Note: the PDK is modified. The flow below ran on IHP SG13G2 with a modified .lib file, in which the cells' delays, pin capacitances and power were randomly rescaled. The results are therefore not those of the original IHP SG13G2. The other PDK files (.lef, .gds, wire RC) are unchanged.

File: config.mk
export PLATFORM = ihp-sg13g2
export DESIGN_NAME = gemm_tile_scheduler
export DESIGN_NICKNAME = d
export VERILOG_FILES = /design/src/rtl/gemm_tile_scheduler_pkg.sv /design/src/rtl/gemm_tile_counter.sv /design/src/rtl/gemm_tile_scheduler.sv
export SDC_FILE = /design/constraint.sdc
export NUM_CORES = 1
export LEC_CHECK = 0
export BUFFER_PORTS_ARGS = -buffer_cell sg13g2_buf_4
export CORE_MARGIN = 22
export CORE_UTILIZATION = 48
export CTS_CLUSTER_DIAMETER = 150
export CTS_CLUSTER_SIZE = 6
export DETAILED_ROUTE_END_ITERATION = 12
export LIB_FILES = /design/modified/sg13g2_stdcell_typ_1p20V_25C.lib
export MAX_ROUTING_LAYER = Metal4
export PLACE_DENSITY = 0.78
export SETUP_SLACK_MARGIN = 0.3
export SYNTH_ARGS = -nofsm -noshare
export SYNTH_HDL_FRONTEND = slang
export SYNTH_SLANG_ARGS = --single-unit
File: constraint.sdc
create_clock -name clk -period 0.9 [get_ports clk]
set_input_delay 0.18 -clock clk [delete_from_list [all_inputs] [get_ports clk]]
set_output_delay 0.18 -clock clk [all_outputs]
set_load 0.01 [all_outputs]
File: src/rtl/gemm_tile_scheduler_pkg.sv
// Shared types and constants for the GEMM tile scheduler.
// State encoding, accumulator mode constants, watchdog default, M range helper.
package gemm_tile_scheduler_pkg;

    typedef enum logic [2:0] {
        S_IDLE       = 3'd0,
        S_LAUNCH     = 3'd1,
        S_WAIT_DONE  = 3'd2,
        S_DRAIN      = 3'd3,
        S_WAIT_DRAIN = 3'd4,
        S_FINISH     = 3'd5
    } sched_state_t;

    localparam logic ACC_MODE_OVERWRITE = 1'b0;
    localparam logic ACC_MODE_ACCUM     = 1'b1;

    localparam int WDOG_CYCLES_DEFAULT = 65535;

    // M must be in 1..2^aw so every row has an accumulator address.
    function automatic logic rows_in_range(
        input logic [31:0] m,
        input int unsigned aw
    );
        logic [32:0] lim;
        lim = 33'd1 << aw;
        return (m != 32'd0) && ({1'b0, m} <= lim);
    endfunction

endpackage

File: src/rtl/gemm_tile_counter.sv
// Nested K/N tile index counter with last-tile flags.
// Ports: load (latch counts, zero indices), k_inc/k_clr/n_inc, k_idx/n_idx, k_last/n_last.
module gemm_tile_counter #(
    parameter int KT_WIDTH = 8,
    parameter int NT_WIDTH = 8
) (
    input  logic                clk,
    input  logic                rst_n,
    input  logic                load,
    input  logic [KT_WIDTH-1:0] kt_count,
    input  logic [NT_WIDTH-1:0] nt_count,
    input  logic                k_inc,
    input  logic                k_clr,
    input  logic                n_inc,
    output logic [KT_WIDTH-1:0] k_idx,
    output logic [NT_WIDTH-1:0] n_idx,
    output logic                k_last,
    output logic                n_last
);

    logic [KT_WIDTH-1:0] kt_q;
    logic [NT_WIDTH-1:0] nt_q;

    assign k_last = (k_idx == kt_q - KT_WIDTH'(1));
    assign n_last = (n_idx == nt_q - NT_WIDTH'(1));

    always_ff @(posedge clk or negedge rst_n) begin
        if (!rst_n) begin
            kt_q  <= '0;
            nt_q  <= '0;
            k_idx <= '0;
            n_idx <= '0;
        end else if (load) begin
            kt_q  <= kt_count;
            nt_q  <= nt_count;
            k_idx <= '0;
            n_idx <= '0;
        end else begin
            // Increments are gated by the last flags so indices never wrap.
            if (k_clr) begin
                k_idx <= '0;
            end else if (k_inc && !k_last) begin
                k_idx <= k_idx + KT_WIDTH'(1);
            end
            if (n_inc && !n_last) begin
                n_idx <= n_idx + NT_WIDTH'(1);
            end
        end
    end

endmodule

File: src/rtl/gemm_tile_scheduler.sv
// Sequences the core over M x Kt x Nt tiles.
// Kt launches per N tile, then a drain.
module gemm_tile_scheduler
  import gemm_tile_scheduler_pkg::*;
#(
  parameter int ADDR_WIDTH  = 8,
  parameter int KT_WIDTH    = 8,
  parameter int NT_WIDTH    = 8,
  parameter int WDOG_CYCLES = WDOG_CYCLES_DEFAULT
) (
  input  logic                clk,
  input  logic                rst_n,
  input  logic                cmd_valid,
  output logic                cmd_ready,
  input  logic [31:0]         cmd_m_rows,
  input  logic [KT_WIDTH-1:0] cmd_k_tiles,
  input  logic [NT_WIDTH-1:0] cmd_n_tiles,
  input  logic                abort,
  output logic                core_ap_start,
  output logic [31:0]         core_cfg_compute_cycles,
  output logic                core_cfg_acc_mode,
  input  logic                core_ap_done,
  input  logic                core_ap_idle,
  output logic                drain_start,
  output logic [ADDR_WIDTH:0] drain_rows,
  input  logic                drain_done,
  output logic [KT_WIDTH-1:0] tile_k_idx,
  output logic [NT_WIDTH-1:0] tile_n_idx,
  output logic                busy,
  output logic                done,
  output logic                err
);

  sched_state_t state;
  logic [31:0]  m_rows;
  logic         cmd_fire;
  logic         cmd_bad;
  logic         k_inc;
  logic         n_inc;
  logic         k_last;
  logic         n_last;

`ifdef GEMM_SCHED_WATCHDOG_EN
  localparam logic [31:0] WDOG_LAST = 32'(WDOG_CYCLES - 1);
  logic [31:0] wdog_cnt;
  logic        wdog_hit;
  assign wdog_hit = (wdog_cnt == WDOG_LAST);
`endif

  assign cmd_ready = (state == S_IDLE);
  assign busy      = ~cmd_ready;

  assign core_cfg_compute_cycles = m_rows;
  assign drain_rows = m_rows[ADDR_WIDTH:0];

  assign cmd_fire = cmd_valid && cmd_ready && !abort;
  assign cmd_bad  = !rows_in_range(cmd_m_rows, ADDR_WIDTH)
                 || (cmd_k_tiles == '0)
                 || (cmd_n_tiles == '0);

  assign k_inc = !abort && (state == S_WAIT_DONE)
              && core_ap_done && !k_last;
  assign n_inc = !abort && (state == S_WAIT_DRAIN)
              && drain_done && !n_last;

  gemm_tile_counter #(
    .KT_WIDTH (KT_WIDTH),
    .NT_WIDTH (NT_WIDTH)
  ) u_cnt (
    .clk      (clk),
    .rst_n    (rst_n),
    .load     (cmd_fire),
    .kt_count (cmd_k_tiles),
    .nt_count (cmd_n_tiles),
    .k_inc    (k_inc),
    .k_clr    (n_inc),
    .n_inc    (n_inc),
    .k_idx    (tile_k_idx),
    .n_idx    (tile_n_idx),
    .k_last   (k_last),
    .n_last   (n_last)
  );

  always_ff @(posedge clk or negedge rst_n) begin
    if (!rst_n) begin
      state             <= S_IDLE;
      m_rows            <= '0;
      err               <= 1'b0;
      core_ap_start     <= 1'b0;
      core_cfg_acc_mode <= ACC_MODE_OVERWRITE;
      drain_start       <= 1'b0;
      done              <= 1'b0;
`ifdef GEMM_SCHED_WATCHDOG_EN
      wdog_cnt          <= '0;
`endif
    end else begin
      core_ap_start <= 1'b0;
      drain_start   <= 1'b0;
      done          <= 1'b0;
      if (abort) begin
        state <= S_IDLE;
      end else begin
        unique case (state)
          S_IDLE: begin
            if (cmd_fire) begin
              m_rows <= cmd_m_rows;
              err    <= cmd_bad;
              if (!cmd_bad) begin
                state <= S_LAUNCH;
              end
            end
          end
          S_LAUNCH: begin
            if (core_ap_idle) begin
              core_ap_start     <= 1'b1;
              core_cfg_acc_mode <= (tile_k_idx != '0)
                ? ACC_MODE_ACCUM : ACC_MODE_OVERWRITE;
              state             <= S_WAIT_DONE;
`ifdef GEMM_SCHED_WATCHDOG_EN
              wdog_cnt          <= '0;
`endif
            end
          end
          S_WAIT_DONE: begin
            if (core_ap_done) begin
              state <= k_last ? S_DRAIN : S_LAUNCH;
            end
`ifdef GEMM_SCHED_WATCHDOG_EN
            else if (wdog_hit) begin
              err   <= 1'b1;
              state <= S_IDLE;
            end else begin
              wdog_cnt <= wdog_cnt + 32'd1;
            end
`endif
          end
          S_DRAIN: begin
            drain_start <= 1'b1;
            state       <= S_WAIT_DRAIN;
`ifdef GEMM_SCHED_WATCHDOG_EN
            wdog_cnt    <= '0;
`endif
          end
          S_WAIT_DRAIN: begin
            if (drain_done) begin
              state <= n_last ? S_FINISH : S_LAUNCH;
            end
`ifdef GEMM_SCHED_WATCHDOG_EN
            else if (wdog_hit) begin
              err   <= 1'b1;
              state <= S_IDLE;
            end else begin
              wdog_cnt <= wdog_cnt + 32'd1;
            end
`endif
          end
          S_FINISH: begin
            done  <= 1'b1;
            state <= S_IDLE;
          end
          default: begin
            state <= S_IDLE;
          end
        endcase
      end
    end
  end

endmodule

File: ihp-sg13g2_excerpts/config.mk
# From ihp-sg13g2/config.mk (excerpt)
# A value set with ?= is a default, which the design's own settings replace.
export DONT_USE_CELLS += \
sg13g2_lgcp_1 \
sg13g2_sighold \
sg13g2_slgcp_1 \
sg13g2_dfrbp_2
export IO_PLACER_V ?= Metal2
export IO_PLACER_H ?= Metal3
export CORE_MARGIN ?= 17.5
export PLACE_DENSITY ?= 0.65
export MIN_ROUTING_LAYER    ?= Metal2
export MAX_ROUTING_LAYER    ?= Metal5
File: ihp-sg13g2_excerpts/tech.lef
# From ihp-sg13g2/lef/sg13g2_tech.lef (excerpt)
LAYER Metal1
  TYPE ROUTING ;
  DIRECTION HORIZONTAL ;
  PITCH 0.42 ;
  WIDTH 0.16 ;
END Metal1
LAYER Metal2
  TYPE ROUTING ;
  DIRECTION VERTICAL ;
  PITCH 0.48 ;
  WIDTH 0.20 ;
END Metal2
LAYER Metal3
  TYPE ROUTING ;
  DIRECTION HORIZONTAL ;
  PITCH 0.42 ;
  WIDTH 0.20 ;
END Metal3
LAYER Metal4
  TYPE ROUTING ;
  DIRECTION VERTICAL ;
  PITCH 0.48 ;
  WIDTH 0.20 ;
END Metal4
LAYER Metal5
  TYPE ROUTING ;
  DIRECTION HORIZONTAL ;
  PITCH 0.42 ;
  WIDTH 0.20 ;
END Metal5
# From ihp-sg13g2/lef/sg13g2_stdcell.lef (excerpt)
SITE CoreSite
  CLASS CORE ;
  SIZE 0.48 BY 3.78 ;
END CoreSite
File: ihp-sg13g2_excerpts/setRC.tcl
# From ihp-sg13g2/setRC.tcl (excerpt)
# Resistance in kohm and capacitance in pF, per um of wire. Final timing uses extracted values instead.
set_layer_rc -layer Metal2 -resistance 2.53519E-03 -capacitance 1.69121E-04
set_layer_rc -layer Metal3 -resistance 1.54329E-03 -capacitance 1.82832E-04
set_layer_rc -layer Metal4 -resistance 6.31424E-04 -capacitance 1.66454E-04
set_layer_rc -layer Metal5 -resistance 6.84051E-04 -capacitance 8.57431E-05
set_wire_rc -signal -resistance 2.07259E-03 -capacitance 1.73072E-04
set_wire_rc -clock -resistance 2.48603E-03 -capacitance 1.44812E-04
File: ihp-sg13g2_excerpts/modified/cells.lib
/* Modified .lib (not the original IHP SG13G2 values) */
/* Excerpt of the modified library that the flow read. It holds, for a selection of cell families,
   the type with the most instances after synthesis of the first run. It also covers part of the
   worst setup path after layout of the first run. Some of that path's arcs have their delay table,
   with only the index points near the path's slews and loads. Of an arc's conditions, only those
   that set its delay on the path are kept. Further tables are examples, with their first few index
   points only. Other cells, attributes and tables are omitted. */
/* /design/modified/sg13g2_stdcell_typ_1p20V_25C.lib (modified) */
library (sg13g2_stdcell_typ_1p20V_25C) {
  delay_model : table_lookup;
  capacitive_load_unit (1,pf);
  leakage_power_unit : "1pW";
  time_unit : "1ns";
  voltage_unit : "1V";
  input_threshold_pct_fall : 50;
  input_threshold_pct_rise : 50;
  nom_voltage : 1.2;
  output_threshold_pct_fall : 50;
  output_threshold_pct_rise : 50;
  slew_lower_threshold_pct_fall : 20;
  slew_lower_threshold_pct_rise : 20;
  slew_upper_threshold_pct_fall : 80;
  slew_upper_threshold_pct_rise : 80;
  power_lut_template (POWER_7x7ds1) {
    variable_1 : input_transition_time;
    variable_2 : total_output_net_capacitance;
  }
  lu_table_template (TIMING_DELAY_7x7ds1) {
    variable_1 : input_net_transition;
    variable_2 : total_output_net_capacitance;
  }
  power_lut_template (passive_POWER_7x1ds1) {
    variable_1 : input_transition_time;
  }
  cell (sg13g2_a21o_2) {
    area : 14.5152;
    pin (X) {
      direction : "output";
      function : "((A1*A2)+B1)";
      timing () {
        related_pin : "A2";
        timing_sense : positive_unate;
        timing_type : combinational;
        when : "!B1";
        cell_fall (TIMING_DELAY_7x7ds1) {
          index_1 ("0.0186, 0.0966");
          index_2 ("0.001, 0.0468");
          values ( \
            "0.0779253, 0.125916", \
            "0.0978019, 0.145829" \
          );
        }
      }
    }
    pin (A1) {
      direction : "input";
      capacitance : 0.0020581;
      rise_capacitance : 0.00203389;
      fall_capacitance : 0.00208231;
    }
    pin (A2) {
      direction : "input";
      capacitance : 0.00205359;
      rise_capacitance : 0.00207281;
      fall_capacitance : 0.00203437;
    }
    pin (B1) {
      direction : "input";
      capacitance : 0.00195146;
      rise_capacitance : 0.00198464;
      fall_capacitance : 0.00191827;
    }
  }
  cell (sg13g2_a21oi_1) {
    area : 9.072;
    cell_leakage_power : 149.965;
    pin (Y) {
      direction : "output";
      function : "!((A1*A2)+B1)";
      internal_power () {
        related_pin : "B1";
        rise_power (POWER_7x7ds1) {
          index_1 ("0.0186, 0.0966");
          index_2 ("0.001, 0.0234");
          values ( \
            "0.00222683, 0.00267113", \
            "0.0021678, 0.00242401" \
          );
        }
      }
    }
    pin (A1) {
      direction : "input";
      capacitance : 0.00213988;
      rise_capacitance : 0.00212;
      fall_capacitance : 0.00215976;
    }
    pin (A2) {
      direction : "input";
      capacitance : 0.00216514;
      rise_capacitance : 0.00219803;
      fall_capacitance : 0.00213224;
    }
    pin (B1) {
      direction : "input";
      capacitance : 0.00204359;
      rise_capacitance : 0.00209365;
      fall_capacitance : 0.00199353;
    }
  }
  cell (sg13g2_a21oi_2) {
    area : 14.5152;
    pin (Y) {
      direction : "output";
      function : "!((A1*A2)+B1)";
      timing () {
        related_pin : "B1";
        timing_sense : negative_unate;
        timing_type : combinational;
        when : "(A1 * !A2)";
        cell_fall (TIMING_DELAY_7x7ds1) {
          index_1 ("0.0186, 0.0966");
          index_2 ("0.001, 0.0468");
          values ( \
            "0.0124252, 0.0458241", \
            "0.0244667, 0.0743926" \
          );
        }
      }
    }
    pin (A1) {
      direction : "input";
      capacitance : 0.00412726;
      rise_capacitance : 0.00408826;
      fall_capacitance : 0.00416625;
    }
    pin (A2) {
      direction : "input";
      capacitance : 0.004317;
      rise_capacitance : 0.00438167;
      fall_capacitance : 0.00425233;
    }
    pin (B1) {
      direction : "input";
      capacitance : 0.00400448;
      rise_capacitance : 0.00410497;
      fall_capacitance : 0.00390398;
    }
  }
  cell (sg13g2_and2_1) {
    area : 9.072;
    cell_leakage_power : 122.473;
    pin (X) {
      direction : "output";
      function : "(A*B)";
      timing () {
        related_pin : "A";
        timing_sense : positive_unate;
        timing_type : combinational;
        cell_rise (TIMING_DELAY_7x7ds1) {
          index_1 ("0.0186, 0.0966, 0.174");
          index_2 ("0.001, 0.0234, 0.039");
          values ( \
            "0.0338117, 0.0688918, 0.0911804", \
            "0.0502285, 0.085805, 0.108055", \
            "0.0610016, 0.0969995, 0.119364" \
          );
        }
      }
    }
    pin (A) {
      direction : "input";
      capacitance : 0.00272054;
      rise_capacitance : 0.00272248;
      fall_capacitance : 0.00271859;
    }
    pin (B) {
      direction : "input";
      capacitance : 0.00271365;
      rise_capacitance : 0.00277077;
      fall_capacitance : 0.00265653;
    }
  }
  cell (sg13g2_buf_1) {
    area : 7.2576;
    cell_leakage_power : 99.2853;
    pin (X) {
      direction : "output";
      function : "A";
    }
    pin (A) {
      direction : "input";
      capacitance : 0.00228602;
      rise_capacitance : 0.00231566;
      fall_capacitance : 0.00225639;
    }
  }
  cell (sg13g2_buf_2) {
    area : 9.072;
    pin (X) {
      direction : "output";
      function : "A";
      timing () {
        related_pin : "A";
        timing_sense : positive_unate;
        timing_type : combinational;
        cell_rise (TIMING_DELAY_7x7ds1) {
          index_1 ("0.0186, 0.0966, 0.174");
          index_2 ("0.001, 0.0468, 0.078");
          values ( \
            "0.033641, 0.0757212, 0.10198", \
            "0.056105, 0.0988338, 0.125064", \
            "0.0706398, 0.114257, 0.140528" \
          );
        }
      }
    }
    pin (A) {
      direction : "input";
      capacitance : 0.00264545;
      rise_capacitance : 0.00268963;
      fall_capacitance : 0.00260128;
    }
  }
  cell (sg13g2_buf_8) {
    area : 23.5872;
    pin (X) {
      direction : "output";
      function : "A";
      timing () {
        related_pin : "A";
        timing_sense : positive_unate;
        timing_type : combinational;
        cell_fall (TIMING_DELAY_7x7ds1) {
          index_1 ("0.0186, 0.0966, 0.174");
          index_2 ("0.001, 0.1872");
          values ( \
            "0.0378245, 0.0771504", \
            "0.0601188, 0.100171", \
            "0.0749622, 0.116312" \
          );
        }
      }
    }
    pin (A) {
      direction : "input";
      capacitance : 0.00865144;
      rise_capacitance : 0.00879594;
      fall_capacitance : 0.00850695;
    }
  }
  cell (sg13g2_dfrbpq_1) {
    area : 48.9888;
    cell_leakage_power : 597.304;
    pin (Q) {
      direction : "output";
      function : "IQ";
    }
    pin (CLK) {
      direction : "input";
      capacitance : 0.00296356;
      rise_capacitance : 0.0031772;
      fall_capacitance : 0.0027143;
      internal_power () {
        rise_power (passive_POWER_7x1ds1) {
          index_1 ("0.0186, 0.0966, 0.174");
          values ( \
            "0.00905838, 0.00874161, 0.00876326" \
          );
        }
      }
    }
    pin (D) {
      direction : "input";
      capacitance : 0.00151899;
      rise_capacitance : 0.0015082;
      fall_capacitance : 0.0015298;
    }
    pin (RESET_B) {
      direction : "input";
      capacitance : 0.00544273;
      rise_capacitance : 0.00545335;
      fall_capacitance : 0.00543387;
    }
    ff (IQ,IQN) {
      clear : "RESET_B'";
      clocked_on : "CLK";
      next_state : "D";
    }
  }
  cell (sg13g2_dfrbpq_2) {
    area : 50.8032;
    pin (Q) {
      direction : "output";
      function : "IQ";
      timing () {
        related_pin : "CLK";
        timing_sense : non_unate;
        timing_type : rising_edge;
        cell_fall (TIMING_DELAY_7x7ds1) {
          index_1 ("0.0186, 0.0966");
          index_2 ("0.001, 0.0468");
          values ( \
            "0.153452, 0.210835", \
            "0.188023, 0.24534" \
          );
        }
      }
    }
    pin (CLK) {
      direction : "input";
      capacitance : 0.00297359;
      rise_capacitance : 0.0031876;
      fall_capacitance : 0.00272391;
    }
    pin (D) {
      direction : "input";
      capacitance : 0.00152291;
      rise_capacitance : 0.00151226;
      fall_capacitance : 0.00153357;
    }
    pin (RESET_B) {
      direction : "input";
      capacitance : 0.00548987;
      rise_capacitance : 0.00550096;
      fall_capacitance : 0.00548064;
    }
    ff (IQ,IQN) {
      clear : "RESET_B'";
      clocked_on : "CLK";
      next_state : "D";
    }
  }
  cell (sg13g2_inv_1) {
    area : 5.4432;
    cell_leakage_power : 106.475;
    pin (Y) {
      direction : "output";
      function : "!(A)";
      timing () {
        related_pin : "A";
        timing_sense : negative_unate;
        timing_type : combinational;
        cell_rise (TIMING_DELAY_7x7ds1) {
          index_1 ("0.0186, 0.0966");
          index_2 ("0.001, 0.0234, 0.039");
          values ( \
            "0.0152179, 0.0628237, 0.0948214", \
            "0.0294767, 0.0942605, 0.127533" \
          );
        }
      }
    }
    pin (A) {
      direction : "input";
      capacitance : 0.00200722;
      rise_capacitance : 0.00204344;
      fall_capacitance : 0.001971;
    }
  }
  cell (sg13g2_mux2_1) {
    area : 18.144;
    cell_leakage_power : 241.412;
    pin (X) {
      direction : "output";
      function : "(!S*A0)+(S*A1)";
      timing () {
        related_pin : "A0";
        timing_sense : positive_unate;
        timing_type : combinational;
        cell_rise (TIMING_DELAY_7x7ds1) {
          index_1 ("0.0186, 0.0966, 0.174");
          index_2 ("0.001, 0.0234");
          values ( \
            "0.0513233, 0.0972002", \
            "0.0743939, 0.120487", \
            "0.0900933, 0.136767" \
          );
        }
      }
      internal_power () {
        related_pin : "S";
        rise_power (POWER_7x7ds1) {
          index_1 ("0.0186, 0.0966, 0.174");
          index_2 ("0.001, 0.0234, 0.039");
          values ( \
            "0.0107106, 0.0111597, 0.0111921", \
            "0.0106028, 0.0110291, 0.0110981", \
            "0.010566, 0.0109088, 0.0109815" \
          );
        }
      }
    }
    pin (A0) {
      direction : "input";
      capacitance : 0.00222444;
      rise_capacitance : 0.00225841;
      fall_capacitance : 0.00219046;
    }
    pin (A1) {
      direction : "input";
      capacitance : 0.00230769;
      rise_capacitance : 0.00234152;
      fall_capacitance : 0.00227386;
    }
    pin (S) {
      direction : "input";
      capacitance : 0.00404025;
      rise_capacitance : 0.00407727;
      fall_capacitance : 0.00400322;
    }
  }
  cell (sg13g2_nand2_1) {
    area : 7.2576;
    cell_leakage_power : 102.369;
    pin (Y) {
      direction : "output";
      function : "!(A*B)";
      timing () {
        related_pin : "A";
        timing_sense : negative_unate;
        timing_type : combinational;
        cell_rise (TIMING_DELAY_7x7ds1) {
          index_1 ("0.0186, 0.0966");
          index_2 ("0.001, 0.0234, 0.039");
          values ( \
            "0.0129493, 0.0495104, 0.0741547", \
            "0.0249122, 0.0738224, 0.0993459" \
          );
        }
      }
    }
    pin (A) {
      direction : "input";
      capacitance : 0.00297251;
      rise_capacitance : 0.00301547;
      fall_capacitance : 0.00292955;
    }
    pin (B) {
      direction : "input";
      capacitance : 0.00306746;
      rise_capacitance : 0.00318891;
      fall_capacitance : 0.00294601;
    }
  }
  cell (sg13g2_nor2_1) {
    area : 7.2576;
    cell_leakage_power : 135.165;
    pin (Y) {
      direction : "output";
      function : "!(A+B)";
    }
    pin (A) {
      direction : "input";
      capacitance : 0.00212848;
      rise_capacitance : 0.00210853;
      fall_capacitance : 0.00214843;
    }
    pin (B) {
      direction : "input";
      capacitance : 0.00204334;
      rise_capacitance : 0.00209494;
      fall_capacitance : 0.00199174;
    }
  }
  cell (sg13g2_nor3_2) {
    area : 16.3296;
    pin (Y) {
      direction : "output";
      function : "!(A+B+C)";
      timing () {
        related_pin : "B";
        timing_sense : negative_unate;
        timing_type : combinational;
        cell_rise (TIMING_DELAY_7x7ds1) {
          index_1 ("0.0186, 0.0966");
          index_2 ("0.001, 0.0468, 0.078");
          values ( \
            "0.0491701, 0.20474, 0.30905", \
            "0.0678251, 0.226851, 0.331573" \
          );
        }
      }
    }
    pin (A) {
      direction : "input";
      capacitance : 0.00403178;
      rise_capacitance : 0.00398574;
      fall_capacitance : 0.00407783;
    }
    pin (B) {
      direction : "input";
      capacitance : 0.00402626;
      rise_capacitance : 0.0040251;
      fall_capacitance : 0.00402741;
    }
    pin (C) {
      direction : "input";
      capacitance : 0.00390029;
      rise_capacitance : 0.0040202;
      fall_capacitance : 0.00378038;
    }
  }
  cell (sg13g2_o21ai_1) {
    area : 9.072;
    cell_leakage_power : 189.96;
    pin (Y) {
      direction : "output";
      function : "!((A1+A2)*B1)";
      timing () {
        related_pin : "A2";
        timing_sense : negative_unate;
        timing_type : combinational;
        cell_rise (TIMING_DELAY_7x7ds1) {
          index_1 ("0.0186, 0.0966, 0.174");
          index_2 ("0.001, 0.0234, 0.039");
          values ( \
            "0.0497112, 0.183909, 0.275176", \
            "0.0747128, 0.214193, 0.305759", \
            "0.0922607, 0.243776, 0.335713" \
          );
        }
      }
    }
    pin (A1) {
      direction : "input";
      capacitance : 0.00262981;
      rise_capacitance : 0.00270206;
      fall_capacitance : 0.00255756;
    }
    pin (A2) {
      direction : "input";
      capacitance : 0.00260567;
      rise_capacitance : 0.00275148;
      fall_capacitance : 0.00245985;
    }
    pin (B1) {
      direction : "input";
      capacitance : 0.00250351;
      rise_capacitance : 0.0025737;
      fall_capacitance : 0.00243332;
    }
  }
  cell (sg13g2_or3_1) {
    area : 12.7008;
    cell_leakage_power : 129.238;
    pin (X) {
      direction : "output";
      function : "(A+B+C)";
      timing () {
        related_pin : "A";
        timing_sense : positive_unate;
        timing_type : combinational;
        cell_rise (TIMING_DELAY_7x7ds1) {
          index_1 ("0.0186, 0.0966");
          index_2 ("0.001, 0.0234");
          values ( \
            "0.0335693, 0.0687424", \
            "0.0548298, 0.090208" \
          );
        }
      }
    }
    pin (A) {
      direction : "input";
      capacitance : 0.00204944;
      rise_capacitance : 0.0020578;
      fall_capacitance : 0.00204109;
    }
    pin (B) {
      direction : "input";
      capacitance : 0.00199683;
      rise_capacitance : 0.00202586;
      fall_capacitance : 0.0019678;
    }
    pin (C) {
      direction : "input";
      capacitance : 0.00189843;
      rise_capacitance : 0.00197452;
      fall_capacitance : 0.00182236;
    }
  }
  cell (sg13g2_xnor2_1) {
    area : 14.5152;
    cell_leakage_power : 163.604;
    pin (Y) {
      direction : "output";
      function : "!(A^B)";
      timing () {
        related_pin : "A";
        timing_sense : non_unate;
        timing_type : combinational;
        cell_rise (TIMING_DELAY_7x7ds1) {
          index_1 ("0.0186, 0.0966, 0.174");
          index_2 ("0.001, 0.0234");
          values ( \
            "0.0326377, 0.111849", \
            "0.0491627, 0.13115", \
            "0.0594283, 0.14782" \
          );
        }
      }
    }
    pin (A) {
      direction : "input";
      capacitance : 0.00466609;
      rise_capacitance : 0.00469363;
      fall_capacitance : 0.00463854;
    }
    pin (B) {
      direction : "input";
      capacitance : 0.0042233;
      rise_capacitance : 0.00424098;
      fall_capacitance : 0.00420562;
    }
  }
}
(results with the modified .lib)
# [Word level (Yosys, flattened, before mapping)]
# Index checks and enable logic that the tools add are counted.
[word_totals] reg_bits=72 input_bits=55 out_inout_bits=64 word_cells=79
[classes] add_sub_neg=4 n_lt_le_gt_ge=1 n_eq_ne=12 muxes=22 bitwise=2 n_reduce_logical=27
[op_table] cell="$mux W8" count=5
[op_table] cell="$le A32 B9 Y1 const B" count=1
[op_table] cell="$reduce_bool A32 Y1" count=1
[op_table] cell="$mux W3" count=7
[op_table] cell="$add A8 B1 Y8 const B" count=2
[op_table] cell="$eq A8 B8 Y1" count=2
[op_table] cell="$logic_not A8 Y1" count=2
[op_table] cell="$sub A8 B1 Y8 const B" count=2
[op_table] cell="$pmux W3 S5" count=1
[op_table] cell="$ne A3 B3 Y1 const B" count=4
[op_table] cell="$logic_and A1 B1 Y1" count=11
[op_table] cell="$mux W1" count=8
[op_table] cell="$reduce_bool A8 Y1" count=1
[op_table] cell="$eq A3 B2 Y1 const B" count=2
[op_table] cell="$eq A3 B3 Y1 const B" count=2
[op_table] cell="$reduce_and A3 Y1" count=2
[op_table] cell="$reduce_and A5 Y1" count=1
[op_table] cell="$logic_not A1 Y1" count=4
[op_table] cell="$eq A3 B1 Y1 const B" count=1
[op_table] cell="$logic_not A3 Y1" count=1
[op_table] cell="$ne A3 B1 Y1 const B" count=1
[op_table] cell="$reduce_bool A3 Y1" count=1
[op_table] cell="$logic_or A1 B1 Y1" count=2
[op_table] cell="$mux W2" count=1
[op_table] cell="other kinds (2)" count=3

# [Logic depth before layout (Yosys ltp)]
# Gate-level depths: netlist of the first run.
[logic_depth] depth_word=9 depth_mapped=8 mapped_depth_nobuf=7

# [Hierarchy]
# A second synthesis of the first run with hierarchy kept.
[unflattened] cells_unflattened=350 hier_area_um2=6764.0
[by_module_without_submodules] mod="gemm_tile_counter" instances=1 cells_each=202 area_each_um2=3465.4 seq_area_each_um2=1567.6
[by_module_without_submodules] mod="gemm_tile_scheduler" instances=1 cells_each=148 area_each_um2=3298.5 seq_area_each_um2=1959.6

# [Worst setup path after synthesis of the first run]
# No wires, ideal clock.
[synth_path] kind="reg2reg" start="register u_cnt.nt_q[0]" end="register u_cnt.n_idx[7]" setup_time_ns=0.109 t_arrival_ns=0.730 required_ns=0.791 setup_slack_ns=0.061 stages_incl_launch_ff=9 path_buffers=1 synth_period_minus_slack_ns=0.839 path_cell_list="dfrbpq_1 -> nor4_2 -> a221oi_1 -> nor3_2 -> a21oi_2 -> a21o_1 -> buf_4 -> nor3_2 -> mux2_1"
[synth_via] elab_chain_cells=6
[synth_rtl] element="start, declared" line="gemm_tile_counter.sv:22" rtl="logic [NT_WIDTH-1:0] nt_q;"
[synth_rtl] element="start signal, assigned" line="gemm_tile_counter.sv:35" rtl="nt_q <= nt_count;"
[synth_rtl] element="$sub A8 B1 Y8 *" line="gemm_tile_counter.sv:25" rtl="assign n_last = (n_idx == nt_q - NT_WIDTH'(1));"
[synth_rtl] element="$eq A8 B8 Y1 *" line="gemm_tile_counter.sv:25"
[synth_rtl] element="$logic_not A1 Y1 *" line="gemm_tile_counter.sv:45, gemm_tile_scheduler.sv:64"
[synth_rtl] element="$logic_and A1 B1 Y1" line="gemm_tile_scheduler.sv:64" rtl="&& drain_done && !n_last;"
[synth_rtl] element="$logic_and A1 B1 Y1 *" line="gemm_tile_counter.sv:45" rtl="if (n_inc && !n_last) begin"
[synth_rtl] element="$reduce_bool A2 Y1 (no line) *"
[synth_rtl] element="end signal, assigned" line="gemm_tile_counter.sv:46" rtl="n_idx <= n_idx + NT_WIDTH'(1);"
[synth_rtl] element="end, declared" line="gemm_tile_counter.sv:16" rtl="output logic [NT_WIDTH-1:0] n_idx,"
# Mark *: on every way between the ends. The rest lies on a longest branch, timed or not.
# A chain may end at the register's enable or synchronous reset.

# [Final worst setup path of the first run]
[layout_path] start="register u_cnt.nt_q[3]" end="register u_cnt.n_idx[1]"
# The elaborated chain is that of the path after synthesis.

# [The excerpt's cells in the synthesized netlist of the first run]
[synth_cell_usage] lib_cell="dfrbpq_1" count=72 area_um2=3527.2
[synth_cell_usage] lib_cell="mux2_1" count=47 area_um2=852.8
[synth_cell_usage] lib_cell="nor2_1" count=21 area_um2=152.4
[synth_cell_usage] lib_cell="a21oi_1" count=20 area_um2=181.4
[synth_cell_usage] lib_cell="o21ai_1" count=20 area_um2=181.4
[synth_cell_usage] lib_cell="nand2_1" count=18 area_um2=130.6
[synth_cell_usage] lib_cell="buf_1" count=16 area_um2=116.1
[synth_cell_usage] lib_cell="inv_1" count=15 area_um2=81.6
[synth_cell_usage] lib_cell="xnor2_1" count=10 area_um2=145.2
[synth_cell_usage] lib_cell="or3_1" count=10 area_um2=127.0
[synth_cell_usage] lib_cell="and2_1" count=8 area_um2=72.6
[synth_cell_usage] lib_cell="nor3_2" count=2 area_um2=32.7
[synth_cell_usage] lib_cell="buf_8" count=1 area_um2=23.6
[synth_cell_usage] lib_cell="a21oi_2" count=1 area_um2=14.5
[synth_cell_usage] lib_cell="other types (20)" count=93 area_um2=1068.5
[synth_cell_usage] lib_cell="all cells" count=354 area_um2=6707.6

# [Worst setup path after layout of the first run, arc by arc]
# Extracted parasitics: loads include the wires, and delays are computed at the effective capacitance, not at the whole load.
[layout_path_start] kind="reg2reg" launch_clk_at_ns=0.1871
[layout_arcs] lib_cell="dfrbpq_2" arc="CLK -> Q" edges="rise -> fall" input_wire_delay_ns=0.0000 in_slew_ns=0.0174 fanout=4 output_load_pF=0.0216 cell_delay_ns=0.1786 t_out_ns=0.3657
[layout_arcs] lib_cell="nor4_2" arc="B -> Y" edges="fall -> rise" input_wire_delay_ns=0.0001 in_slew_ns=0.0420 fanout=1 output_load_pF=0.0056 cell_delay_ns=0.1078 t_out_ns=0.4736
[layout_arcs] lib_cell="buf_2" arc="A -> X" edges="rise -> rise" input_wire_delay_ns=0.0000 in_slew_ns=0.0835 fanout=3 output_load_pF=0.0162 cell_delay_ns=0.0664 t_out_ns=0.5400
[layout_arcs] lib_cell="a221oi_1" arc="A2 -> Y" edges="rise -> fall" input_wire_delay_ns=0.0003 in_slew_ns=0.0271 fanout=1 output_load_pF=0.0055 cell_delay_ns=0.0491 t_out_ns=0.5894
[layout_arcs] lib_cell="nor3_2" arc="B -> Y" edges="fall -> rise" input_wire_delay_ns=0.0000 in_slew_ns=0.0520 fanout=1 output_load_pF=0.0063 cell_delay_ns=0.0753 t_out_ns=0.6647
[layout_arcs] lib_cell="a21oi_2" arc="B1 -> Y" edges="rise -> fall" input_wire_delay_ns=0.0001 in_slew_ns=0.0585 fanout=3 output_load_pF=0.0127 cell_delay_ns=0.0292 t_out_ns=0.6940
[layout_arcs] lib_cell="a21o_2" arc="A2 -> X" edges="fall -> fall" input_wire_delay_ns=0.0001 in_slew_ns=0.0343 fanout=3 output_load_pF=0.0209 cell_delay_ns=0.1027 t_out_ns=0.7968
[layout_arcs] lib_cell="buf_8" arc="A -> X" edges="fall -> fall" input_wire_delay_ns=0.0001 in_slew_ns=0.0347 fanout=4 output_load_pF=0.0165 cell_delay_ns=0.0457 t_out_ns=0.8426
[layout_arcs] lib_cell="o21ai_1" arc="A2 -> Y" edges="fall -> rise" input_wire_delay_ns=0.0002 in_slew_ns=0.0133 fanout=1 output_load_pF=0.0057 cell_delay_ns=0.0758 t_out_ns=0.9186
[layout_arcs] lib_cell="a21oi_1" arc="A1 -> Y" edges="rise -> fall" input_wire_delay_ns=0.0000 in_slew_ns=0.0756 fanout=1 output_load_pF=0.0026 cell_delay_ns=0.0423 t_out_ns=0.9610
[layout_path_end] t_arrival_ns=0.9610 required_ns=0.9816 setup_slack_ns=0.0206

(results with the modified .lib)
==> results of run 1 <==
==> cell usage after synthesis, drive strengths merged <==
| cell | number | share of area (%) |
|---|---|---|
| nand3 | 10 | 1.4 |
| xnor2 | 10 | 2.2 |
| dfrbpq | 72 | 53 |
| a22oi | 5 | 0.81 |
| a221oi | 4 | 0.87 |
| nand3b | 3 | 0.57 |
| inv | 15 | 1.2 |
| or2 | 4 | 0.54 |
| o21ai | 20 | 2.7 |
| a21o | 4 | 0.76 |
| nand2b | 6 | 0.81 |
| a21oi | 21 | 2.9 |
| nor2b | 7 | 1.1 |
| nor3 | 7 | 1.2 |
| and4 | 3 | 0.65 |
| nand2 | 19 | 2.1 |
| nor4 | 21 | 3.9 |
| buf | 18 | 2.3 |
| and2 | 8 | 1.1 |
| nor2 | 22 | 2.4 |
| or3 | 10 | 1.9 |
| xor2 | 3 | 0.65 |
| and3 | 4 | 0.76 |
| or4 | 4 | 0.87 |
| nand4 | 7 | 1.1 |
| mux2 | 47 | 13 |
==> final cells by class <==
class                           instances  share of cell area, %
Sequential cell                        72                   33.0
Timing Repair Buffer                  239                   32.4
Inverter                               15                  0.777
Clock inverter                          6                  0.298
Multi-Input combinational cell        249                   29.3
Clock buffer                           25                   4.23
==> where the power goes <==
part | total [mW] | internal (mW) | switching (mW)
clock | 2.58 | 1.65 | 0.933
sequential | 5.76 | 5.02 | 0.744
combinational | 5.82 | 4.00 | 1.82
==> sequential cells by signal, summed over array words and instances, names as in the netlist <==
| name | flops |
|---|---|
| core_cfg_acc_mode | 1 |
| err | 1 |
| u_cnt.n_idx | 8 |
| core_ap_start | 1 |
| u_cnt.kt_q | 8 |
| core_cfg_compute_cycles | 32 |
| drain_start | 1 |
| done | 1 |
| u_cnt.k_idx | 8 |
| state | 3 |
| u_cnt.nt_q | 8 |
==> worst paths after layout <==
check	from	to	slack [ns]	cells after the start
max in group asynchronous	rst_n	u_cnt.kt_q[5]$_DFFE_PN0P_	0.49	3
worst max-delay path	u_cnt.nt_q[3]$_DFFE_PN0P_	u_cnt.n_idx[1]$_DFFE_PN0P_	0.02	9
worst min register to register	core_cfg_acc_mode$_DFFE_PN0P_	core_cfg_acc_mode$_DFFE_PN0P_	0.26	1
min in group asynchronous	rst_n	core_cfg_compute_cycles[21]$_DFFE_PN0P_	0.15	1
worst max register to register	u_cnt.nt_q[3]$_DFFE_PN0P_	u_cnt.n_idx[1]$_DFFE_PN0P_	0.02	9
worst min-delay path	abort	state[0]$_DFFE_PN0P_	0.08	2
==> metal layers <==
layer	up-vias	global-route usage [%]	wire length, um
Metal5	-	-	0
Metal4	0	0.419	608
Metal3	117	13.9	7930
Metal2	1709	22.2	9780
Metal1	1825	-	-
==> cell families after synthesis <==
family,after synthesis
and+or+nand+nor,135
AOI/OAI and AO/OA,54
buffers and inverters,33
xor gates and xnor gates,13
DFF,72
muxes,47
==> through the flow <==
step                      power (mW)  hold WS [ns]  worst slack [ns]
after CTS                       13.0        0.0824            0.0647
after detailed placement        9.22         0.247           -0.0298
after floorplan                 7.29         0.222            0.0879
final                           14.2        0.0838            0.0206
after global placement          9.11         0.234           -0.0227
after global routing            14.7        0.0765           -0.0200
==> what timing repair did <==
action	in CTS	in global routing
resized for setup	116	83
setup buffers	61	26
hold buffers	0	0
pin swaps	25	27
setup endpoints to repair	120	132
==> results.toml, run 1 <==
[drt]
drt_pre_antenna_iters = 4
drt-total-wl_um = 18300
route.detailed.wl_per_inst_um = 30.2
ant_nets = 0
drtIter0Drc = 164
drc_errors = 0
via_per_inst = 6.02
vias = 3651

[timing]
setup_viol = 0
relSlewSlack_pct = 93.8
drv_fanout = 1
rsz0062_at_grt = "yes"
finalClockSkew_ns = 0.00475
drv_slew = 0
finalCritPeriodShare_pct = 97.7
fmax_ghz = 1.14
finalHoldViolCount = 0
tns_ns = 0
layout_min_cycle_time_ns = 0.879
tightest_slew_ns = 0.156

[logic_synthesis]
synth_compound_gate_area_share_pct = 8.06
netlist_area_um2 = 6710
synth_comb_area_leader = "simple AND/OR/NAND/NOR gates"
syn_avg_cell_area_um2 = 18.9
seq_area_frac_synth_pct = 52.6
netlist_instances = 354
yosysWarningCount = 1
syn_nets = 409
synth_mux_area_share_pct = 12.7
yosys.area_share.simple_pct = 20.3
ys_types = 34
synth_xor_area_share_pct = 2.81
synth-seq-cells = 72

[critical_path]
cp_max_fo = 4
slowest_delay_ns = 0.18
cp_slowest_cell = "dfrbpq_2"
crit_required_ns = 0.98
startpoint_type = "register"
cp_cell_sequence = "nor4_2, buf_2, a221oi_1, nor3_2, a21oi_2, a21o_2, buf_8, o21ai_1, a21oi_1"
cp_top_family = "compound AO/OA/AOI/OAI gates"
critical_path_class = "register to register"
crit_buf_inv = 2
arrival_ns = 0.96
end_kind = "register"

[finish]
layout.nets = 649
multi_input_area_um2 = 3210
stdcell_area_um2 = 11000
nFillCells = 488
area_delta_synth_final_pct = 63.6
drive_above_1_share_pct = 51.2
antenna_cells = 0
fin_cells = 606
final_common_cell = "buf_8"
seqCellArea_um2 = 3630
finish.utilization_pct = 79.3
final_cell_mix = "90 x buf_8, 67 x buf_4, 66 x buf_1"

[floorplan]
initial_core_util_pct = 48.5
placementRows = 31
die_height_um = 162
dieArea_um2 = 26300
ios = 119
die_x_um = 162
taps = 0
core_area_um2 = 13800

[grt]
overflow = 0
grt_max_degree = 17
grt_pass1_wl_um = 26000
grt_pass1_vias = 3754
track_usage_pct = 12.3
antenna_found_initial = 0

[min_path]
hold_class = "input pin to register"

[run_status]
outcome = "finished, violations left"
violations = "fanout limit"

[placed_design]
gp_congestion = 0.748
dpl.cell_count = 488
dpl.hpwl_um = 12000
portBuffers = 118
placed_area_um2 = 8660

[pwr]
leakage_nw = 361
vdd_ir_drop_max_mv = 22.7
cellPowerDensity_nw_per_um2 = 1290

[cts]
cts-root-buf = "buf_4"
worstSkewPairLatency_ns = 0.19
clk_path_buf_depth = 2
cts.sinks = 72
clkSlewWorstSetupHoldPaths_ns = 0.02
cts_inserted_buffers = 17
tritoncts = "built"
cts_htree_levels = 4

[flow_run]
maxCapViolCount = 0
No activity file was read; power rests on OpenSTA's default activity.
==> run 2, diff against run 1 <==
--- a/config.mk
+++ b/config.mk
@@ -7,13 +7,13 @@
 export LEC_CHECK = 0
 export BUFFER_PORTS_ARGS = -buffer_cell sg13g2_buf_4
 export CORE_MARGIN = 22
-export CORE_UTILIZATION = 48
+export CORE_UTILIZATION = 57
 export CTS_CLUSTER_DIAMETER = 150
 export CTS_CLUSTER_SIZE = 6
 export DETAILED_ROUTE_END_ITERATION = 12
 export LIB_FILES = /design/modified/sg13g2_stdcell_typ_1p20V_25C.lib
 export MAX_ROUTING_LAYER = Metal4
-export PLACE_DENSITY = 0.78
+export PLACE_DENSITY = 0.88
 export SETUP_SLACK_MARGIN = 0.3
 export SYNTH_ARGS = -nofsm -noshare
 export SYNTH_HDL_FRONTEND = slang
==> constraint.sdc (replaced) <==
create_clock -name clk -period 1.1 [get_ports clk]
set_input_delay 0.22 -clock clk [delete_from_list [all_inputs] [get_ports clk]]
set_output_delay 0.22 -clock clk [all_outputs]
set_load 0.01 [all_outputs]
(results with the modified .lib)
==> run 2 against run 1 <==
The flow still finishes with violations (fanout limit). First-iteration DRC count increased by 110%. Largest power group is now sequential cells. Register-to-register slack gained 0.19 ns. Fmax is 1.5% lower. Utilization grew 3.1 points. Combinational power decreased by 40%. Clock skew decreased by 0.0011 ns.
==> results.toml, run 2 (synthesis gave the netlist of run 1 again) <==
[grt]
overflow = 0
track_usage_pct = 13.3
grt_pass1_wl_um = 24800
antenna_found_initial = 0
grt_pass1_vias = 3321
grt_max_degree = 17

[run_status]
outcome = "finished, violations left"
violations = "fanout limit"

[floorplan]
placementRows = 28
core_area_um2 = 11400
taps = 0
die_x_um = 152
initial_core_util_pct = 58.7
dieArea_um2 = 23300
die_height_um = 152
ios = 119

[min_path]
worstHoldPathCells = 2
hold_start = "abort"
hold_class = "input pin to register"
min_to = "state[0]$_DFFE_PN0P_"

[placed_design]
gp_congestion = 0.701
place_ws_ns = 0.146
placed_area_um2 = 8470
portBuffers = 118
dpl.hpwl_um = 12700

[flow_run]
maxCapViolCount = 0

[critical_path]
cp_max_fo = 8
worstRegToRegCells = 9
r2r_slack_ns = 0.21
crit_buf_inv = 2
reg2reg_to = "u_cnt.k_idx[1]$_DFFE_PN0P_"
critical_path.startpoint = "u_cnt.kt_q[0]$_DFFE_PN0P_"
critical_path_class = "register to register"
end_kind = "register"
crit_required_ns = 1.18
cp_slowest_cell = "dfrbpq_2"
startpoint_type = "register"
cp_cell_sequence = "buf_1, nor2_1, nor3_1, nor4_1, a221oi_1, and2_2, buf_8, o21ai_1, a21oi_2"
cp_top_family = "simple AND/OR/NAND/NOR gates"
slowest_delay_ns = 0.17
r2r-start = "u_cnt.kt_q[0]$_DFFE_PN0P_"
arrival_ns = 0.97

[drt]
route.detailed.wl_per_inst_um = 31.3
drtIter0Drc = 340
ant_nets = 0
drt-total-wl_um = 17300
vias = 3586
drt_pre_antenna_iters = 4
drc_errors = 0
via_per_inst = 6.48

[finish]
layout.nets = 595
final_cell_mix = "119 x buf_4, 54 x dfrbpq_1, 53 x buf_1"
antenna_cells = 0
final_common_cell = "buf_4"
stdcell_area_um2 = 9420
largest_reg_flops = 32
area_delta_synth_final_pct = 40.5
drive_above_1_share_pct = 36.2

[timing]
setup_viol = 0
finalCritPeriodShare_pct = 81.2
tightest_slew_ns = 0.182
finalHoldViolCount = 0
drv_fanout = 1
relSlewSlack_pct = 92.8
drv_slew = 0
fmax_ghz = 1.12
finalClockSkew_ns = 0.00368
setup_slack_ns = 0.207
layout_min_cycle_time_ns = 0.893
tns_ns = 0
rsz0062_at_grt = "yes"

[cts]
cts.sinks = 72
cts_htree_levels = 4
cts-root-buf = "buf_4"
cts_inserted_buffers = 17
worstSkewPairLatency_ns = 0.19
clkSlewWorstSetupHoldPaths_ns = 0.02
ctsHoldBuffers = 0
tritoncts = "built"
clk_path_buf_depth = 2

[pwr]
vdd_ir_drop_max_mv = 9.62
p_total_mw = 10.1
cellPowerDensity_nw_per_um2 = 1080
leakage_nw = 255
[run 2: changes by cell type in the layout (fill, tap and decap cells not counted), moves of 9 or more]
cell      before  now
nor4_2        15    6
dfrbpq_1      17   54
buf_2         39   20
buf_1         66   53
buf_4         67  119
buf_8         90   18
dfrbpq_2      55   18
nor4_1         6   15
[run 2: routing by layer]
| layer | routed length [um] | vias to the layer above | share of wire [%] | global-route usage [%] |
|---|---|---|---|---|
| Metal5 | 0 | - | 0 | - |
| Metal4 | 813 | 0 | 4.7 | 0.0589 |
| Metal3 | 6180 | 148 | 36 | 12.1 |
| Metal2 | 10300 | 1713 | 60 | 28.2 |
| Metal1 | - | 1725 | - | - |
[run 2: area by class of cell]
| cell class | instances | area [um2] |
|---|---|---|
| flip-flops and latches | 72 | 3560 |
| multi-input cells | 249 | 3020 |
| repair buffers | 185 | 2250 |
| fillers | 390 | 2010 |
| clock buffers | 25 | 464 |
| inverters | 15 | 83.5 |
| clock inverters | 7 | 38.1 |
[run 2: report_power, final]
part           total, mW  switching [mW]  internal [mW]
clock network       2.14           0.785           1.35
registers           4.50           0.483           4.02
logic               3.49            1.37           2.12
total               10.1            2.64           7.49
[run 2: how the worst max path moves through the flow]
stage | end | depth (start not counted)
3_3_place_gp | state[1]$_DFFE_PN0P_ | 8
3_5_place_dp | u_cnt.k_idx[1]$_DFFE_PN0P_ | 8
6_report | u_cnt.k_idx[1]$_DFFE_PN0P_ | 9
5_1_grt | u_cnt.k_idx[1]$_DFFE_PN0P_ | 9
2_1_floorplan | u_cnt.n_idx[7]$_DFFE_PN0P_ | 8
4_1_cts | u_cnt.k_idx[1]$_DFFE_PN0P_ | 9
[run 2: what timing repair did]
action | 4_1_cts | 5_1_grt
setup buffers | 22 | 18
pin swaps | 14 | 11
gates cloned | 0 | 0
gates resized for setup | 26 | 14
endpoints found under the setup margin | 52 | 53
hold endpoints to repair | 0 | 0
[run 2: metrics by stage]
| stage | std cells | util, % | hold WS (ns) |
|---|---|---|---|
| 2_1_floorplan | 354 | - | 0.241 |
| 4_1_cts | 535 | 80.7 | 0.119 |
| 3_3_place_gp | 481 | 74.1 | 0.234 |
| 3_5_place_dp | 481 | 74.1 | 0.238 |
| 6_report | 553 | 82.4 | 0.123 |
| 5_1_grt | 553 | 82.4 | 0.107 |
==> run 3, diff against run 2 <==
--- a/config.mk
+++ b/config.mk
@@ -7,13 +7,13 @@
 export LEC_CHECK = 0
 export BUFFER_PORTS_ARGS = -buffer_cell sg13g2_buf_4
 export CORE_MARGIN = 22
-export CORE_UTILIZATION = 57
+export CORE_UTILIZATION = 48
 export CTS_CLUSTER_DIAMETER = 150
 export CTS_CLUSTER_SIZE = 6
 export DETAILED_ROUTE_END_ITERATION = 12
 export LIB_FILES = /design/modified/sg13g2_stdcell_typ_1p20V_25C.lib
 export MAX_ROUTING_LAYER = Metal4
-export PLACE_DENSITY = 0.88
+export PLACE_DENSITY = 0.78
 export SETUP_SLACK_MARGIN = 0.3
 export SYNTH_ARGS = -nofsm -noshare
 export SYNTH_HDL_FRONTEND = slang
==> constraint.sdc (replaced) <==
create_clock -name clk -period 0.8 [get_ports clk]
set_input_delay 0.16 -clock clk [delete_from_list [all_inputs] [get_ports clk]]
set_output_delay 0.16 -clock clk [all_outputs]
set_load 0.01 [all_outputs]
(results with the modified .lib)
==> run 3 against run 2 <==
The flow finishes with violations (fanout limit, setup timing). Register-to-register slack got worse by 0.30 ns. Clock skew increased by 0.0013 ns. Global-route usage is 0.98 points lower. Combinational power is 86% higher. Cell count up 8.3%. Wire length is 2.8% higher. Via count shrank 0.25%. Largest cell class is now buffers. Largest power group unchanged. Highest routed layer unchanged.
==> results.toml, run 3 (synthesis gave the netlist of run 1 again) <==
[run_status]
outcome = "finished, violations left"
violations = "fanout limit, setup timing"

[timing]
layout_min_cycle_time_ns = 0.891
finalClockSkew_ns = 0.00496
finalCritPeriodShare_pct = 111
tightest_slew_ns = 0.139
setup_viol = 16
finalHoldViolCount = 0
fmax_ghz = 1.12
drv_fanout = 1
drv_slew = 0
rsz0062_at_grt = "yes"
relSlewSlack_pct = 94.4
setup_slack_ns = -0.0910

[finish]
nFillCells = 471
area_delta_synth_final_pct = 64.8
final_cell_mix = "94 x buf_8, 67 x buf_1, 62 x buf_4"
largest_reg_flops = 32
final_common_cell = "buf_8"
drive_above_1_share_pct = 48.4
stdcell_area_um2 = 11100
layout.nets = 642
fin_cells = 599
seqCellArea_um2 = 3630
antenna_cells = 0
multi_input_area_um2 = 3140

[grt]
use_metal4_pct = 0.0524
metal2_usage_pct = 22.2
overflow = 0
antenna_found_initial = 0
grt_util_metal3_pct = 14.2
grt_max_degree = 17
grt_pass1_wl_um = 26200
grt_pass1_vias = 3758
track_usage_pct = 12.3
gr-max-usage-layer = "Metal2"

[critical_path]
r2r_slack_ns = -0.09
cp_top_family = "compound AO/OA/AOI/OAI gates"
cp_slowest_cell = "dfrbpq_2"
startpoint_type = "register"
cp_cell_sequence = "buf_1, nor4_2, xnor2_1, nand3b_1, a221oi_1, buf_1, a21o_1, o21ai_1, a21oi_1"
critPathMostFrequentCell = "buf_1"
slowest_delay_ns = 0.18
crit_buf_inv = 2
arrival_ns = 0.96
critical_path_class = "register to register"
cp_max_fo = 6
crit_required_ns = 0.87
end_kind = "register"

[placed_design]
dpl.hpwl_um = 12900
placed_area_um2 = 8950
gp_congestion = 0.769
portBuffers = 118
dpl.cell_count = 522

[pwr]
leakage_nw = 362
vdd_ir_drop_max_mv = 27.5
cellPowerDensity_nw_per_um2 = 1440

[flow_run]
maxCapViolCount = 0

[floorplan]
core_area_um2 = 13800
initial_core_util_pct = 48.5
placementRows = 31
taps = 0
die_height_um = 162
dieArea_um2 = 26300
ios = 119
die_x_um = 162

[drt]
drtIter0Drc = 174
route.detailed.wl_per_inst_um = 29.7
vias = 3577
ant_nets = 0
drt_pre_antenna_iters = 4
drc_errors = 0
via_per_inst = 5.97
drt-total-wl_um = 17800

[cts]
cts.sinks = 72
tritoncts = "built"
cts_inserted_buffers = 17
clkSlewWorstSetupHoldPaths_ns = 0.02
clk_path_buf_depth = 2
cts_htree_levels = 4
cts-root-buf = "buf_4"
worstSkewPairLatency_ns = 0.19

[min_path]
hold_class = "input pin to register"
-- run 3: cell types whose count changed in the layout (fill, tap and decap cells not counted), moves of 7 or more --
cell      change
dfrbpq_1     -37
buf_2         +7
buf_8        +76
dfrbpq_2     +37
buf_1        +14
buf_4        -57
buf_16        +7
-- run 3: repair_timing --
item / 4_1_cts / 5_1_grt
resized for setup: 124 / 63
pin swaps: 19 / 21
setup buffers: 31 / 15
endpoints found under the setup margin: 134 / 134
hold buffers: 0 / 0
-- run 3: layer usage --
| layer | part of all wire [%] | wire [um] | vias to the layer above |
|---|---|---|---|
| Metal1 | - | - | 1815 |
| Metal2 | 53 | 9410 | 1665 |
| Metal3 | 44 | 7890 | 97 |
| Metal4 | 2.8 | 495 | 0 |
| Metal5 | 0 | 0 | - |
-- run 3: path summary, 6_finish.rpt --
check / startpoint / end / depth (start not counted)
worst max-delay path: u_cnt.kt_q[1]$_DFFE_PN0P_ / u_cnt.k_idx[7]$_DFFE_PN0P_ / 9
worst min-delay path: abort / state[0]$_DFFE_PN0P_ / 2
worst max register to register: u_cnt.kt_q[1]$_DFFE_PN0P_ / u_cnt.k_idx[7]$_DFFE_PN0P_ / 9
worst min register to register: err$_DFFE_PN0P_ / err$_DFFE_PN0P_ / 2
max in group asynchronous: rst_n / u_cnt.k_idx[7]$_DFFE_PN0P_ / 3
min in group asynchronous: rst_n / core_cfg_compute_cycles[22]$_DFFE_PN0P_ / 1
-- run 3: power breakdown --
part / internal [mW] / switching [mW]
Sequential: 5.65 / 0.856
Combinational: 4.47 / 2.03
Clock: 1.85 / 1.04
-- run 3: through the flow --
stage | power [mW] | TNS (ns) | setup WS (ns) | hold slack [ns] | util (%)
2_1_floorplan | 8.28 | -0.0121 | -0.0121 | 0.202 | -
5_1_grt | 16.5 | -1.85 | -0.154 | 0.0598 | 79.9
6_report | 15.9 | -0.901 | -0.0910 | 0.0707 | 79.9
3_3_place_gp | 10.5 | -0.100 | -0.0473 | 0.234 | 64.7
3_5_place_dp | 10.6 | -0.669 | -0.0793 | 0.241 | 64.7
4_1_cts | 15.1 | -0.703 | -0.0505 | 0.0644 | 75.9
-- run 3: layout make-up --
cell class,count,share of cell area (%)
clock inverters,6,0.295
flip-flops and latches,72,32.8
inverters,15,0.804
multi-input cells,249,28.4
clock buffers,25,4.20
repair buffers,232,33.5
